### config.mk
export PLATFORM = asap7
export DESIGN_NAME = adder_arbiter
export DESIGN_NICKNAME = d
export VERILOG_FILES = /design/src/rtl/adder_arbiter.sv
export SDC_FILE = /design/constraint.sdc
export NUM_CORES = 1
export LEC_CHECK = 0
export BUFFER_PORTS_ARGS = -buffer_cell BUFx2_ASAP7_75t_R
export CORE_MARGIN = 2
export CORE_UTILIZATION = 40
export CORNER = TC
export CTS_CLUSTER_DIAMETER = 40
export DETAILED_ROUTE_END_ITERATION = 8
export PLACE_DENSITY_LB_ADDON = 0.15
export SYNTH_ARGS = -nofsm -noshare
export SYNTH_HDL_FRONTEND = slang
export SYNTH_SLANG_ARGS = --single-unit
### constraint.sdc
# times in ps, capacitances in fF
create_clock -name CLK -period 350 [get_ports CLK]
set_input_delay 52.5 -clock CLK [delete_from_list [all_inputs] [get_ports CLK]]
set_output_delay 52.5 -clock CLK [all_outputs]
set_load 5 [all_outputs]
### src/rtl/adder_arbiter.sv
// adder_arbiter: two requesters share one 4-bit ripple-carry adder.
// A request is granted in IDLE, the winner's operands are latched, and the
// registered result comes out one edge later with VALID and RID.
// Optional feature macro: ADDER_ARBITER_ROUND_ROBIN_EN. When it is defined, a
// tie between the requesters goes to the one not granted last. When it is
// undefined, requester 0 always wins a tie.
module adder_arbiter (
  input  logic       CLK,
  input  logic       RST,
  input  logic       REQ0,
  input  logic [3:0] A0,
  input  logic [3:0] B0,
  input  logic       REQ1,
  input  logic [3:0] A1,
  input  logic [3:0] B1,
  output logic       GNT0,
  output logic       GNT1,
  output logic [3:0] SUM,
  output logic       COUT,
  output logic       VALID,
  output logic       RID,
  output logic       BUSY
);

  typedef enum logic {IDLE = 1'b0, CALC = 1'b1} state_t;

  state_t     state_reg, state_next;
  logic       gnt0_reg, gnt0_next;
  logic       gnt1_reg, gnt1_next;
  logic       valid_reg, valid_next;
  logic       busy_reg, busy_next;
  logic [3:0] sum_reg, sum_next;
  logic       cout_reg, cout_next;
  logic       rid_reg, rid_next;
  logic [3:0] op_a_reg, op_a_next;
  logic [3:0] op_b_reg, op_b_next;
  logic       pick;
  logic [3:0] adder_sum;
  logic [4:0] carry;
`ifdef ADDER_ARBITER_ROUND_ROBIN_EN
  logic       last_reg, last_next;
`endif

  // The single shared adder: a chain of full-adder cells on the latched operands.
  assign carry[0] = 1'b0;
  genvar gi;
  generate
    for (gi = 0; gi < 4; gi++) begin : g_fa
      assign adder_sum[gi] = op_a_reg[gi] ^ op_b_reg[gi] ^ carry[gi];
      assign carry[gi+1]   = (op_a_reg[gi] & op_b_reg[gi]) |
                             (carry[gi] & (op_a_reg[gi] ^ op_b_reg[gi]));
    end
  endgenerate

  // Winner selection. It is only meaningful when at least one REQ is high.
  // A single request always wins.
`ifdef ADDER_ARBITER_ROUND_ROBIN_EN
  assign pick = (REQ0 && REQ1) ? ~last_reg : REQ1;
`else
  assign pick = ~REQ0;
`endif

  // Next-state and next-output logic. Pulse outputs default low and results hold.
  always_comb begin
    state_next = state_reg;
    gnt0_next  = 1'b0;
    gnt1_next  = 1'b0;
    valid_next = 1'b0;
    busy_next  = 1'b0;
    sum_next   = sum_reg;
    cout_next  = cout_reg;
    rid_next   = rid_reg;
    op_a_next  = op_a_reg;
    op_b_next  = op_b_reg;
`ifdef ADDER_ARBITER_ROUND_ROBIN_EN
    last_next  = last_reg;
`endif
    case (state_reg)
      IDLE: begin
        if (REQ0 || REQ1) begin
          op_a_next  = pick ? A1 : A0;
          op_b_next  = pick ? B1 : B0;
          gnt0_next  = ~pick;
          gnt1_next  = pick;
          busy_next  = 1'b1;
          state_next = CALC;
`ifdef ADDER_ARBITER_ROUND_ROBIN_EN
          last_next  = pick;
`endif
        end
      end
      CALC: begin
        // Inputs are ignored here. GNT1 is high for the whole CALC cycle
        // exactly when requester 1 won, so it doubles as the owner index.
        sum_next   = adder_sum;
        cout_next  = carry[4];
        rid_next   = gnt1_reg;
        valid_next = 1'b1;
        state_next = IDLE;
      end
      default: state_next = IDLE;
    endcase
  end

  // State and output registers with synchronous reset.
  always_ff @(posedge CLK) begin
    if (RST) begin
      state_reg <= IDLE;
      gnt0_reg  <= 1'b0;
      gnt1_reg  <= 1'b0;
      valid_reg <= 1'b0;
      busy_reg  <= 1'b0;
      sum_reg   <= 4'd0;
      cout_reg  <= 1'b0;
      rid_reg   <= 1'b0;
      op_a_reg  <= 4'd0;
      op_b_reg  <= 4'd0;
`ifdef ADDER_ARBITER_ROUND_ROBIN_EN
      last_reg  <= 1'b1;
`endif
    end else begin
      state_reg <= state_next;
      gnt0_reg  <= gnt0_next;
      gnt1_reg  <= gnt1_next;
      valid_reg <= valid_next;
      busy_reg  <= busy_next;
      sum_reg   <= sum_next;
      cout_reg  <= cout_next;
      rid_reg   <= rid_next;
      op_a_reg  <= op_a_next;
      op_b_reg  <= op_b_next;
`ifdef ADDER_ARBITER_ROUND_ROBIN_EN
      last_reg  <= last_next;
`endif
    end
  end

  assign GNT0  = gnt0_reg;
  assign GNT1  = gnt1_reg;
  assign VALID = valid_reg;
  assign BUSY  = busy_reg;
  assign SUM   = sum_reg;
  assign COUT  = cout_reg;
  assign RID   = rid_reg;

endmodule

Yosys cells after proc, flatten, opt, wreduce, memory -nomap -nowiden
Cells that the tools add are included.
{ "totals": {"register_bits": 19, "latchBits": 0, "ram_bits": 0, "rom_bits": 0, "in_bits": 20, "out_inout_bits": 10, "wordCells": 39, "memories": 0} }
{ "op_classes": {"add_sub_neg": 0, "mul": 0, "div_mod_pow": 0, "n_lt_le_gt_ge": 0, "n_eq_ne": 0, "shifts": 0, "muxes": 5, "bitwise_logic": 20, "reduce_logical": 4} }
{ "ops": {"columns": ["operator", "count"], "rows": [
  ["two-way mux 4 bit", 2],
  ["bitwise AND 1 bit", 7],
  ["bitwise XOR 1 bit", 7],
  ["NOT 1 bit", 3],
  ["bitwise OR 1 bit", 3],
  ["OR reduction 3 bit", 1],
  ["two-way mux 1 bit", 2],
  ["case mux 1 bit (2 select lines)", 1],
  ["AND reduction 2 bit", 1],
  ["OR reduction 2 bit", 1],
  ["logical OR 1 bit", 1]
]} }

Logic depth before layout (Yosys ltp)
Gate-level depths: netlist of run 1.
{ "depth": {"depth_word": 7, "ltp_mapped": 8, "ltp_nobuf": 8} }

Worst setup path after synthesis of run 1
No wires, ideal clock.
{ "synth_timing": {"path_kind": "reg2reg", "from": "register op_a_reg[0]", "to": "register sum_reg[3] (netlist: SUM[3])", "setup_time_ps": 20.3, "t_arrival_ps": 245.1, "t_required_ps": 329.7, "setup_slack_ps": 84.7, "stages_incl_launch_ff": 9, "path_buffers": 0, "path_cell_list": "DFFHQNx1 -> NOR2x1 -> FAx1 -> INVx1 -> FAx1 -> INVx1 -> FAx1 -> NAND2x1 -> OA211x2"} }
{ "synth_between": {"elab_chain_cells": 6} }
{ "synth_lines": {"columns": ["element", "line_no", "source"], "rows": [
  ["start: declaration", "35", "logic [3:0] op_a_reg, op_a_next;"],
  ["start signal: assignment", "130", "op_a_reg <= op_a_next;"],
  ["bitwise AND 1 bit", "50", "assign carry[gi+1] = (op_a_reg[gi] & op_b_reg[gi]) |"],
  ["bitwise AND 1 bit", "51", "(carry[gi] & (op_a_reg[gi] ^ op_b_reg[gi]));"],
  ["bitwise OR 1 bit", "50", null],
  ["bitwise AND 1 bit", "51", null],
  ["bitwise OR 1 bit", "50", null],
  ["bitwise XOR 1 bit", "49", "assign adder_sum[gi] = op_a_reg[gi] ^ op_b_reg[gi] ^ carry[gi];"],
  ["end signal: assignment", "127", "sum_reg <= sum_next;"],
  ["end: declaration", "32", "logic [3:0] sum_reg, sum_next;"]
]} }
Every way passes these cells.
A chain may end at the register's enable or synchronous reset.

Worst setup path in the final report of run 1
Same ends and word-level chain as after synthesis.

==> metrics.txt, run 1 <==
# TYPE chip_impl_metric gauge
chip_impl_metric{name="grt_max_degree",unit=""} 19
chip_impl_metric{name="io-pin-count",unit=""} 30
chip_impl_metric{name="synth_top_cell_area_share",unit="%"} 43.0
chip_impl_metric{name="ctsHoldBuffers",unit=""} 0
chip_impl_info{name="timing.critical_path.max_delay_family",value="adder cells"} 1
chip_impl_metric{name="drive_gt1_share",unit="%"} 44.8
chip_impl_info{name="hold_end",value="VALID$_SDFF_PP0_"} 1
chip_impl_metric{name="h-tree-depth",unit=""} 1
chip_impl_metric{name="min_delay_path_depth",unit=""} 2
chip_impl_info{name="cts_root_buf",value="BUFx2_ASAP7_75t_R"} 1
chip_impl_metric{name="drv.max_cap_violation_count",unit=""} 0
chip_impl_metric{name="layout.nets",unit=""} 150
chip_impl_metric{name="placedInstanceArea",unit="um2"} 15.0
chip_impl_metric{name="yosys.area_share.simple",unit="%"} 18.6
chip_impl_info{name="path_cells",value="NOR2x1, FAx1, INVx1, FAx1, INVx1, FAx1, NAND2x1, OA211x2"} 1
chip_impl_metric{name="detailroute.wirelength.m3",unit="um"} 75
chip_impl_metric{name="worst-r2r-cell-count",unit=""} 8
chip_impl_metric{name="final.min_clock_period",unit="ps"} 273
chip_impl_info{name="holdCritStartpoint",value="RST"} 1
chip_impl_metric{name="first_global_vias",unit=""} 790
chip_impl_metric{name="max_slew_margin",unit="%"} 55.9
chip_impl_metric{name="timing.final.max_slew_violations",unit=""} 0
chip_impl_metric{name="drt_iter0_drc",unit=""} 34
chip_impl_metric{name="drc",unit=""} 0
chip_impl_info{name="crit_top_cell",value="FAx1_ASAP7_75t_R"} 1
chip_impl_info{name="timing.setup.critical_path_class",value="flop to flop"} 1
chip_impl_metric{name="dr_wl_m4",unit="um"} 34
chip_impl_metric{name="numClockSinks",unit=""} 18
chip_impl_metric{name="post_synth_fa_ha_maj_area_fraction",unit="%"} 5.01
chip_impl_metric{name="synth_seq_cells",unit=""} 18
chip_impl_metric{name="cts.path.max_buffers",unit=""} 2
chip_impl_info{name="grt-busiest-layer",value="M2"} 1
chip_impl_info{name="tritoncts_clock_tree",value="done"} 1
chip_impl_metric{name="stdcell_area",unit="um2"} 15.2
chip_impl_info{name="layout_common_cells",value="BUFx2_ASAP7_75t_R, INVx1_ASAP7_75t_R, DFFHQNx1_ASAP7_75t_R"} 1
chip_impl_metric{name="grt_use_m3",unit="%"} 4.26
chip_impl_metric{name="initial_core_util",unit="%"} 43.7
chip_impl_metric{name="fp.coreArea",unit="um2"} 28.0
chip_impl_metric{name="syn-mean-instance-area",unit="um2"} 0.126
chip_impl_metric{name="sequential_element_share_of_the_synthesized_area",unit="%"} 43.0
chip_impl_metric{name="max_clock_freq",unit="MHz"} 3660
chip_impl_metric{name="m4_resource_use_gr",unit="%"} 2.58
chip_impl_metric{name="grt-ovfl-total",unit=""} 0
chip_impl_metric{name="report.final.setup_viol",unit=""} 0
chip_impl_metric{name="p_per_area",unit="nW/um2"} 8680
chip_impl_info{name="cp_slowest_cell",value="DFFHQNx1_ASAP7_75t_R"} 1
chip_impl_metric{name="setup_total_negative_slack",unit="ps"} 0
chip_impl_metric{name="design.die.area",unit="um2"} 90.7
chip_impl_metric{name="drt_first_pass_iters",unit=""} 3
chip_impl_metric{name="place_hpwl",unit="um"} 185
chip_impl_metric{name="placement.io_buffers",unit=""} 29
chip_impl_metric{name="critPathMaxStageDelay",unit="ps"} 68
chip_impl_info{name="reg2reg_from",value="op_a_reg[0]$_SDFFE_PP0P_"} 1
chip_impl_info{name="layout.cells.most_common",value="BUFx2_ASAP7_75t_R"} 1
chip_impl_metric{name="required",unit="ps"} 382
chip_impl_metric{name="syn_to_final_growth",unit="%"} 24.6
chip_impl_info{name="synth.largest_area_cell",value="DFFHQNx1_ASAP7_75t_R"} 1
chip_impl_metric{name="dr_total_vias",unit=""} 796
chip_impl_metric{name="worst-r2r-setup-slack",unit="ps"} 77
chip_impl_metric{name="syn_area",unit="um2"} 12.2
chip_impl_metric{name="post_cts.repair.setup_buffers",unit=""} 0
chip_impl_info{name="startpoint_type_of_the_worst_setup_path",value="flop"} 1
chip_impl_metric{name="yosysWarningCount",unit=""} 1
chip_impl_metric{name="antenna_left",unit=""} 0
chip_impl_metric{name="globalRouteTotalUtil",unit="%"} 3.08
chip_impl_info{name="largest_family_of_logic_cells_by_synthesized_area",value="compound AO/OA/AOI/OAI gates"} 1
chip_impl_metric{name="fillCellCount",unit=""} 158
chip_impl_metric{name="grt_first_pass_wirelength",unit="um"} 359
chip_impl_metric{name="cts.reportedPaths.clkPinSlew",unit="ps"} 29
chip_impl_metric{name="cts_resized",unit=""} 0
chip_impl_metric{name="wl_m2",unit="um"} 100
chip_impl_metric{name="postSynthCellCount",unit=""} 97
chip_impl_metric{name="synth_cell_type_count",unit=""} 16
chip_impl_metric{name="skew_final",unit="ps"} 3.31
chip_impl_metric{name="grt_util_m2",unit="%"} 6.94
chip_impl_metric{name="floorplan.die.width",unit="um"} 9.53
chip_impl_metric{name="rows",unit=""} 19
chip_impl_metric{name="drt_wl_total",unit="um"} 215
chip_impl_metric{name="worst-path-buf-inv",unit=""} 2
chip_impl_metric{name="arrival",unit="ps"} 305
chip_impl_info{name="min-delay-path-class",value="input port to flop"} 1
chip_impl_metric{name="static-leakage-power",unit="nW"} 11.7
chip_impl_metric{name="power",unit="W"} 0.000132
chip_impl_metric{name="timing.critical_path.fanout_max",unit=""} 3
chip_impl_metric{name="clock_latency_at_the_later_pin_of_the_worst_skew_pair",unit="ps"} 44
chip_impl_metric{name="synth_xor_area_share",unit="%"} 1.31
chip_impl_metric{name="peakVddDrop",unit="uV"} 3470
chip_impl_metric{name="postLayoutCoreUtil",unit="%"} 54.4
chip_impl_metric{name="timing_hold_violations_final",unit=""} 0
chip_impl_metric{name="period_share",unit="%"} 78.0
chip_impl_info{name="grt_setup_unrepaired",value="no"} 1
chip_impl_metric{name="antenna-diode-count",unit=""} 0
chip_impl_info{name="crit_end_element",value="flop"} 1
chip_impl_info{name="synth_top_cells_by_area",value="DFFHQNx1_ASAP7_75t_R, OA211x2_ASAP7_75t_R, NAND2x1_ASAP7_75t_R"} 1
chip_impl_info{name="outcome",value="complete, no violations"} 1
chip_impl_metric{name="die_y",unit="um"} 9.53
chip_impl_metric{name="compound_cell_area_share_of_the_yosys_netlist",unit="%"} 20.8
chip_impl_metric{name="timing_worst_slew_pin_value",unit="ps"} 141
chip_impl_metric{name="cts_inserted_buffers",unit=""} 3
chip_impl_metric{name="synth_fp_nets",unit=""} 120
chip_impl_metric{name="post_detailed_route_wirelength_per_cell",unit="um"} 1.32
chip_impl_metric{name="routabilityCongestion",unit=""} 0.482
chip_impl_metric{name="viasPerCell",unit=""} 4.88
chip_impl_info{name="r2r_end",value="SUM[3]$_SDFFE_PP0P_"} 1
## worst max path at each step
stage / startpoint / endpoint / slack, ps / cells after the start
floorplan: op_a_reg[0]$_SDFFE_PP0P_ / SUM[3]$_SDFFE_PP0P_ / 85 / 8
global placement: op_a_reg[0]$_SDFFE_PP0P_ / SUM[3]$_SDFFE_PP0P_ / 80 / 8
detailed placement: op_a_reg[0]$_SDFFE_PP0P_ / SUM[3]$_SDFFE_PP0P_ / 76 / 8
CTS: op_a_reg[0]$_SDFFE_PP0P_ / SUM[3]$_SDFFE_PP0P_ / 75 / 8
global route: op_a_reg[0]$_SDFFE_PP0P_ / SUM[3]$_SDFFE_PP0P_ / 65 / 8
finish: op_a_reg[0]$_SDFFE_PP0P_ / SUM[3]$_SDFFE_PP0P_ / 77 / 8
## logic make-up (layout without fill, tap and decap cells)
kind of cell | Yosys count | count (layout)
compound gates | 24 | 24
xor+xnor | 1 | 1
fa+ha+maj | 3 | 3
buf+inv | 25 | 53
flops | 18 | 18
simple gates | 26 | 26
## area by class of cell
cell class                 count  area [um2]  area share [%]
timing repair buffer          29        2.11            13.9
multi-input combinational     54        5.58            36.7
tap                           38        1.11            7.28
sequential                    18        5.25            34.5
inverter                      21       0.948            6.23
clock buffer                   3       0.219            1.44
## through the flow
| stage | worst slack (ps) | hold WS, ps | std cells |
|---|---|---|---|
| floorplan | 84.7 | 48.0 | 97 |
| CTS | 74.9 | 21.1 | 163 |
| finish | 76.9 | 22.1 | 163 |
| global placement | 80.4 | 66.7 | 160 |
| global route | 64.5 | 20.3 | 163 |
| detailed placement | 76.3 | 68.0 | 160 |
## worst register-to-register path, delay by kind of cell (launching register included)
family	cells	stage delay [ps]
compound gates	1	28
buf+inv	2	34
flops	1	68
fa+ha+maj	3	93
simple gates	2	38
## cells in the mapped netlist
master,number
BUFx6f_ASAP7_75t_R,2
NAND2x1_ASAP7_75t_R,13
OA211x2_ASAP7_75t_R,13
AO21x1_ASAP7_75t_R,9
BUFx2_ASAP7_75t_R,2
DFFHQNx1_ASAP7_75t_R,18
NOR2x1_ASAP7_75t_R,3
AND3x1_ASAP7_75t_R,1
XNOR2x2_ASAP7_75t_R,1
AOI21x1_ASAP7_75t_R,1
OAI21x1_ASAP7_75t_R,1
OR3x1_ASAP7_75t_R,1
INVx1_ASAP7_75t_R,19
FAx1_ASAP7_75t_R,3
AND2x2_ASAP7_75t_R,8
INVx2_ASAP7_75t_R,2
## per-layer routing
layer,part of all wire (%),vias to the layer above
M7,0,-
M6,0,0
M5,2.3,0
M4,16,5
M3,35,40
M2,47,395
M1,-,356
## power breakdown
| group | leakage [nW] | internal (W) | total, W | switching [W] |
|---|---|---|---|---|
| Sequential | 4.07 | 0.0000672 | 0.0000709 | 0.00000369 |
| Clock | 0.205 | 0.00000897 | 0.0000264 | 0.0000174 |
| Combinational | 7.45 | 0.0000167 | 0.0000349 | 0.0000182 |
| Total | 11.7 | 0.0000929 | 0.000132 | 0.0000393 |
No activity file was read; power rests on OpenSTA's default activity.
==> run 2: changes to the inputs <==
- ABC_AREA: default -> 1
- clock period: 350 -> 270 ps (I/O delays scaled with it)
==> metrics.txt, run 2 <==
# TYPE chip_impl_metric gauge
chip_impl_metric{name="drt_first_pass_iters",unit=""} 2
chip_impl_metric{name="synth-async-reset-ratio",unit="%"} 0
chip_impl_metric{name="finalWorstSetupSlack",unit="ps"} 14.0
chip_impl_metric{name="arrival",unit="ps"} 289
chip_impl_metric{name="cts.path.max_buffers",unit=""} 2
chip_impl_metric{name="routabilityCongestion",unit=""} 0.477
chip_impl_metric{name="syn_area",unit="um2"} 15.0
chip_impl_metric{name="sequential_element_share_of_the_synthesized_area",unit="%"} 35.0
chip_impl_info{name="tritoncts_clock_tree",value="done"} 1
chip_impl_metric{name="timing.final.max_slew_violations",unit=""} 0
chip_impl_metric{name="ctsHoldBuffers",unit=""} 0
chip_impl_metric{name="synth_xor_area_share",unit="%"} 1.07
chip_impl_metric{name="drt_iter0_drc",unit=""} 6
chip_impl_metric{name="synth_top_cell_area_share",unit="%"} 35.0
chip_impl_metric{name="yosysWarningCount",unit=""} 1
chip_impl_metric{name="cts_inserted_buffers",unit=""} 3
chip_impl_metric{name="synth_fp_nets",unit=""} 139
chip_impl_metric{name="clock_latency_at_the_later_pin_of_the_worst_skew_pair",unit="ps"} 45
chip_impl_metric{name="globalRouteTotalUtil",unit="%"} 2.95
chip_impl_metric{name="required",unit="ps"} 303
chip_impl_metric{name="worst_setup_timing_slack_at_the_placement_stage",unit="ps"} 10.3
chip_impl_info{name="outcome",value="complete, no violations"} 1
chip_impl_metric{name="synth_cell_type_count",unit=""} 19
chip_impl_info{name="timing.setup.critical_path_class",value="flop to flop"} 1
chip_impl_info{name="synth_top_cells_by_area",value="DFFHQNx1_ASAP7_75t_R, NOR3x1_ASAP7_75t_R, INVx1_ASAP7_75t_R"} 1
chip_impl_metric{name="placement.io_buffers",unit=""} 29
chip_impl_metric{name="rows",unit=""} 22
chip_impl_metric{name="min_delay_path_depth",unit=""} 2
chip_impl_info{name="largest_family_of_logic_cells_by_synthesized_area",value="simple AND/OR/NAND/NOR gates"} 1
chip_impl_info{name="layout_common_cells",value="BUFx2_ASAP7_75t_R, INVx1_ASAP7_75t_R, DFFHQNx1_ASAP7_75t_R"} 1
chip_impl_metric{name="skew_final",unit="ps"} 3.40
chip_impl_metric{name="detailroute.wirelength.m3",unit="um"} 81
chip_impl_metric{name="worst-r2r-cell-count",unit=""} 8
chip_impl_info{name="cts_root_buf",value="BUFx2_ASAP7_75t_R"} 1
chip_impl_metric{name="antenna-diode-count",unit=""} 0
chip_impl_metric{name="max_clock_freq",unit="MHz"} 3910
chip_impl_metric{name="cts_resized",unit=""} 0
chip_impl_metric{name="syn_to_final_growth",unit="%"} 21.6
chip_impl_metric{name="compound_cell_area_share_of_the_yosys_netlist",unit="%"} 15.2
chip_impl_metric{name="fp.coreArea",unit="um2"} 35.9
chip_impl_metric{name="dr_wl_m4",unit="um"} 22
chip_impl_metric{name="die_y",unit="um"} 10.1
chip_impl_metric{name="post_synth_fa_ha_maj_area_fraction",unit="%"} 4.09
chip_impl_metric{name="peakVddDrop",unit="uV"} 2620
chip_impl_metric{name="final.min_clock_period",unit="ps"} 256
chip_impl_metric{name="io-pin-count",unit=""} 30
chip_impl_metric{name="p_per_area",unit="nW/um2"} 10500
chip_impl_info{name="layout.cells.most_common",value="BUFx2_ASAP7_75t_R"} 1
chip_impl_info{name="crit_end_element",value="flop"} 1
chip_impl_info{name="startpoint_type_of_the_worst_setup_path",value="flop"} 1
chip_impl_metric{name="drt_wl_total",unit="um"} 214
chip_impl_metric{name="h-tree-depth",unit=""} 1
chip_impl_metric{name="wl_m2",unit="um"} 93
chip_impl_metric{name="postLayoutCoreUtil",unit="%"} 50.7
chip_impl_metric{name="viasPerCell",unit=""} 4.41
chip_impl_metric{name="antenna_left",unit=""} 0
chip_impl_metric{name="postSynthCellCount",unit=""} 116
chip_impl_info{name="topRoutingLayerUsed",value="M5"} 1
chip_impl_info{name="min-delay-path-class",value="input port to flop"} 1
chip_impl_metric{name="layout.nets",unit=""} 172
chip_impl_metric{name="floorplan.die.width",unit="um"} 10.1
chip_impl_metric{name="grt_first_pass_wirelength",unit="um"} 382
chip_impl_metric{name="first_global_vias",unit=""} 848
chip_impl_metric{name="synth_seq_cells",unit=""} 18
chip_impl_metric{name="grt-ovfl-total",unit=""} 0
chip_impl_metric{name="syn-mean-instance-area",unit="um2"} 0.129
chip_impl_metric{name="yosys.area_share.simple",unit="%"} 29.0
chip_impl_metric{name="timing_hold_violations_final",unit=""} 0
chip_impl_metric{name="timing.critical_path.fanout_max",unit=""} 3
chip_impl_metric{name="drv.max_cap_violation_count",unit=""} 0
chip_impl_info{name="synthMostInstantiatedCell",value="INVx1_ASAP7_75t_R"} 1
chip_impl_metric{name="place_hpwl",unit="um"} 201
chip_impl_metric{name="cts.reportedPaths.clkPinSlew",unit="ps"} 30
chip_impl_metric{name="max_slew_margin",unit="%"} 81.0
chip_impl_metric{name="numClockSinks",unit=""} 18
chip_impl_metric{name="period_share",unit="%"} 94.8
chip_impl_metric{name="post_detailed_route_wirelength_per_cell",unit="um"} 1.11
chip_impl_info{name="synthFlopType",value="DFFHQNx1_ASAP7_75t_R"} 1
chip_impl_metric{name="static-leakage-power",unit="nW"} 13.6
chip_impl_metric{name="grt_max_degree",unit=""} 19
chip_impl_metric{name="dr_total_vias",unit=""} 847
chip_impl_metric{name="drive_gt1_share",unit="%"} 41.9
chip_impl_info{name="grt_setup_unrepaired",value="yes"} 1
chip_impl_metric{name="design.die.area",unit="um2"} 102
chip_impl_metric{name="whs",unit="ps"} 16.7
chip_impl_metric{name="timing_worst_slew_pin_value",unit="ps"} 60.9
chip_impl_metric{name="initial_core_util",unit="%"} 41.7
chip_impl_metric{name="drc",unit=""} 0
chip_impl_info{name="synth.largest_area_cell",value="DFFHQNx1_ASAP7_75t_R"} 1
chip_impl_info{name="yosys-top-cells-count",value="INVx1_ASAP7_75t_R, DFFHQNx1_ASAP7_75t_R, NOR2x1_ASAP7_75t_R"} 1
chip_impl_metric{name="report.final.setup_viol",unit=""} 0
run 2: cell families after synthesis:
logic type	after synthesis
and+or+nand+nor	37
buffers and inverters	36
AOI/OAI and AO/OA	21
DFF	18
adders and majority gates	3
xor gates and xnor gates	1
run 2: worst paths after layout:
| path | end | from | slack (ps) |
|---|---|---|---|
| worst max-delay path | SUM[3]$_SDFFE_PP0P_ | op_b_reg[0]$_SDFFE_PP0P_ | 14 |
| worst min-delay path | VALID$_SDFF_PP0_ | RST | 17 |
| worst max register to register | SUM[3]$_SDFFE_PP0P_ | op_b_reg[0]$_SDFFE_PP0P_ | 14 |
| worst min register to register | SUM[1]$_SDFFE_PP0P_ | SUM[1]$_SDFFE_PP0P_ | 51 |
run 2: report_power, final:
group / leakage [nW] / switching [W] / internal [W] / total, W
combinational: 9.14 / 0.0000343 / 0.0000239 / 0.0000582
clock: 0.341 / 0.0000240 / 0.0000182 / 0.0000422
sequential: 4.07 / 0.00000330 / 0.0000871 / 0.0000904
run 2: stage by stage:
stage	power [W]	area (um2)	setup TNS, ps	std cells
CTS	0.000193	18.1	0	191
global placement	0.000152	17.8	0	187
global route	0.000198	18.2	-4.41	192
floorplan	0.000145	15.0	0	116
finish	0.000191	18.2	0	192
detailed placement	0.000152	17.8	0	187
run 2: final cells by class:
cell class / instances / area [um2]
Timing Repair Buffer: 33 / 2.46
Inverter: 31 / 1.50
Clock buffer: 4 / 0.335
Tap cell: 44 / 1.28
Sequential cell: 18 / 5.25
Fill cell: 217 / 17.7
Multi-Input combinational cell: 62 / 7.39
run 2: what timing repair did:
action,CTS,global route
setup endpoints to repair,0,1
endpoints found under the hold margin,0,0
setup buffers,0,1
run 2: worst max-delay path: stages, from the launching register on:
cell and delay (ps):
DFFHQNx1_ASAP7_75t_R 67, NOR2x1_ASAP7_75t_R 19, FAx1_ASAP7_75t_R 23, INVx1_ASAP7_75t_R 17, FAx1_ASAP7_75t_R 22, INVx1_ASAP7_75t_R 17
FAx1_ASAP7_75t_R 39, AO21x1_ASAP7_75t_R 27, AOI21x1_ASAP7_75t_R 12
run 2: per-layer routing:
metal | track usage [%] | up-vias
M1 | - | 398
M2 | 5.89 | 405
M3 | 4.85 | 33
M4 | 1.73 | 11
M5 | 2.24 | 0
M6 | 0 | 0
M7 | 0 | -
==> run 3: changes to the inputs <==
- CORE_UTILIZATION: 40 -> 45
==> metrics.txt, run 3 (synthesis gave the netlist of run 2 again) <==
# TYPE chip_impl_metric gauge
chip_impl_metric{name="post_cts.repair.setup_buffers",unit=""} 0
chip_impl_info{name="reg2reg_from",value="op_b_reg[0]$_SDFFE_PP0P_"} 1
chip_impl_metric{name="h-tree-depth",unit=""} 1
chip_impl_info{name="timing.setup.critical_path_class",value="flop to flop"} 1
chip_impl_metric{name="grt_first_pass_wirelength",unit="um"} 383
chip_impl_metric{name="clock_latency_at_the_later_pin_of_the_worst_skew_pair",unit="ps"} 44
chip_impl_info{name="timing.critical_path.from",value="op_b_reg[0]$_SDFFE_PP0P_"} 1
chip_impl_metric{name="placement.io_buffers",unit=""} 29
chip_impl_metric{name="worst-r2r-setup-slack",unit="ps"} 11
chip_impl_metric{name="cts.reportedPaths.clkPinSlew",unit="ps"} 29
chip_impl_metric{name="io-pin-count",unit=""} 30
chip_impl_metric{name="timing.critical_path.fanout_max",unit=""} 3
chip_impl_info{name="r2r_end",value="SUM[3]$_SDFFE_PP0P_"} 1
chip_impl_metric{name="post_detailed_route_wirelength_per_cell",unit="um"} 1.16
chip_impl_metric{name="skew_final",unit="ps"} 3.42
chip_impl_metric{name="finalWorstSetupSlack",unit="ps"} 11.4
chip_impl_metric{name="worst_setup_timing_slack_at_the_placement_stage",unit="ps"} 8.67
chip_impl_metric{name="final.min_clock_period",unit="ps"} 259
chip_impl_metric{name="timing.final.max_slew_violations",unit=""} 0
chip_impl_metric{name="drt_wl_total",unit="um"} 216
chip_impl_metric{name="antenna_left",unit=""} 0
chip_impl_metric{name="drv.max_cap_violation_count",unit=""} 0
chip_impl_metric{name="worst-path-buf-inv",unit=""} 2
chip_impl_metric{name="grt-ovfl-total",unit=""} 0
chip_impl_metric{name="rows",unit=""} 20
chip_impl_metric{name="ctsHoldBuffers",unit=""} 0
chip_impl_metric{name="syn_to_final_growth",unit="%"} 20.4
chip_impl_info{name="path_cells",value="NOR2x1, FAx1, INVx1, FAx1, INVx1, FAx1, AO21x1, AOI21x1"} 1
chip_impl_metric{name="floorplan.die.width",unit="um"} 9.77
chip_impl_info{name="worst_setup_path_endpoint",value="SUM[3]$_SDFFE_PP0P_"} 1
chip_impl_metric{name="dr_total_vias",unit=""} 836
chip_impl_metric{name="worst-r2r-cell-count",unit=""} 8
chip_impl_metric{name="timing_hold_violations_final",unit=""} 0
chip_impl_info{name="layout.cells.most_common",value="BUFx2_ASAP7_75t_R"} 1
chip_impl_metric{name="required",unit="ps"} 301
chip_impl_metric{name="setup_total_negative_slack",unit="ps"} 0
chip_impl_metric{name="drive_gt1_share",unit="%"} 41.5
chip_impl_metric{name="cts_resized",unit=""} 0
chip_impl_metric{name="p_per_area",unit="nW/um2"} 10100
chip_impl_info{name="timing.critical_path.max_delay_family",value="adder cells"} 1
chip_impl_info{name="outcome",value="complete, no violations"} 1
chip_impl_metric{name="design.die.area",unit="um2"} 95.5
chip_impl_metric{name="place_hpwl",unit="um"} 205
chip_impl_metric{name="drt_first_pass_iters",unit=""} 2
chip_impl_metric{name="die_y",unit="um"} 9.77
chip_impl_metric{name="timing_worst_slew_pin_value",unit="ps"} 86.3
chip_impl_metric{name="cts_inserted_buffers",unit=""} 3
chip_impl_info{name="startpoint_type_of_the_worst_setup_path",value="flop"} 1
chip_impl_metric{name="routabilityCongestion",unit=""} 0.493
chip_impl_metric{name="report.final.setup_viol",unit=""} 0
chip_impl_info{name="tritoncts_clock_tree",value="done"} 1
chip_impl_metric{name="drt_iter0_drc",unit=""} 10
chip_impl_metric{name="drc",unit=""} 0
chip_impl_info{name="min-delay-path-class",value="input port to flop"} 1
chip_impl_info{name="cp_slowest_cell",value="DFFHQNx1_ASAP7_75t_R"} 1
chip_impl_metric{name="viasPerCell",unit=""} 4.47
chip_impl_info{name="crit_end_element",value="flop"} 1
chip_impl_metric{name="antenna-diode-count",unit=""} 0
chip_impl_metric{name="initial_core_util",unit="%"} 49.0
chip_impl_metric{name="globalRouteTotalUtil",unit="%"} 3.03
chip_impl_metric{name="fp.coreArea",unit="um2"} 30.6
chip_impl_metric{name="period_share",unit="%"} 95.8
chip_impl_metric{name="first_global_vias",unit=""} 871
chip_impl_metric{name="static-leakage-power",unit="nW"} 13.5
chip_impl_metric{name="layout.nets",unit=""} 172
chip_impl_metric{name="max_clock_freq",unit="MHz"} 3870
chip_impl_metric{name="peakVddDrop",unit="uV"} 5440
chip_impl_info{name="layout_common_cells",value="BUFx2_ASAP7_75t_R, INVx1_ASAP7_75t_R, DFFHQNx1_ASAP7_75t_R"} 1
chip_impl_metric{name="fillCellCount",unit=""} 173
chip_impl_metric{name="grt_max_degree",unit=""} 19
chip_impl_info{name="cts_root_buf",value="BUFx2_ASAP7_75t_R"} 1
chip_impl_info{name="grt_setup_unrepaired",value="no"} 1
chip_impl_metric{name="arrival",unit="ps"} 290
chip_impl_metric{name="numClockSinks",unit=""} 18
chip_impl_metric{name="critPathMaxStageDelay",unit="ps"} 67
chip_impl_info{name="crit_top_cell",value="FAx1_ASAP7_75t_R"} 1
chip_impl_metric{name="max_slew_margin",unit="%"} 73.0
chip_impl_metric{name="worst-path-stages",unit=""} 8
chip_impl_metric{name="cts.path.max_buffers",unit=""} 2
run 3: changes by cell type in the layout (fill, tap and decap cells not counted):
| cell | change |
|---|---|
| BUFx3_ASAP7_75t_R | -1 |
| BUFx4f_ASAP7_75t_R | -1 |
| BUFx6f_ASAP7_75t_R | +1 |
run 3: layout make-up:
type,count,area [um2],area share [%]
Clock buffer,3,0.219,1.21
Tap cell,40,1.17,6.46
Timing Repair Buffer,33,2.52,14.0
Multi-Input combinational cell,62,7.39,41.0
Sequential cell,18,5.25,29.1
Inverter,31,1.50,8.32
run 3: worst register-to-register path, stage delays in order, from the launching register on:
cell	delay, ps
DFFHQNx1_ASAP7_75t_R	67
NOR2x1_ASAP7_75t_R	20
FAx1_ASAP7_75t_R	23
INVx1_ASAP7_75t_R	17
FAx1_ASAP7_75t_R	22
INVx1_ASAP7_75t_R	17
FAx1_ASAP7_75t_R	40
AO21x1_ASAP7_75t_R	27
AOI21x1_ASAP7_75t_R	13
run 3: power breakdown:
group | leakage [nW] | internal (W) | switching, W | total, W
clock | 0.205 | 0.0000116 | 0.0000222 | 0.0000338
sequential | 4.07 | 0.0000871 | 0.00000322 | 0.0000904
combinational | 9.24 | 0.0000244 | 0.0000345 | 0.0000589
run 3: worst min path at each step:
stage                   startpoint                   to  slack, ps  cells past startpoint
6_report                       RST     VALID$_SDFF_PP0_         19                      2
3_5_place_dp   SUM[2]$_SDFFE_PP0P_  SUM[2]$_SDFFE_PP0P_         52                      1
5_1_grt                        RST     VALID$_SDFF_PP0_         18                      2
2_1_floorplan    COUT$_SDFFE_PP0P_    COUT$_SDFFE_PP0P_         50                      1
4_1_cts                        RST     VALID$_SDFF_PP0_         19                      2
3_3_place_gp   SUM[2]$_SDFFE_PP0P_  SUM[2]$_SDFFE_PP0P_         52                      1
run 3: per-stage QoR:
stage / total power, W / instances / instance area [um2] / utilization, % / hold WS, ps
floorplan: 0.000145 / 116 / 15.0 / - / 50.4
global placement: 0.000152 / 183 / 17.7 / 58.0 / 51.6
detailed placement: 0.000153 / 183 / 17.7 / 58.0 / 52.1
CTS: 0.000184 / 186 / 18.0 / 58.7 / 18.7
global route: 0.000190 / 187 / 18.1 / 59.0 / 18.5
finish: 0.000183 / 187 / 18.1 / 59.0 / 18.7
run 3: routing by layer:
| metal | GRT usage (%) | routed length (um) | vias up |
|---|---|---|---|
| M1 | - | - | 397 |
| M2 | 5.92 | 88 | 392 |
| M3 | 5.04 | 85 | 37 |
| M4 | 2.07 | 27 | 10 |
| M5 | 2.09 | 15 | 0 |
| M6 | 0 | 0 | 0 |
| M7 | 0 | 0 | - |
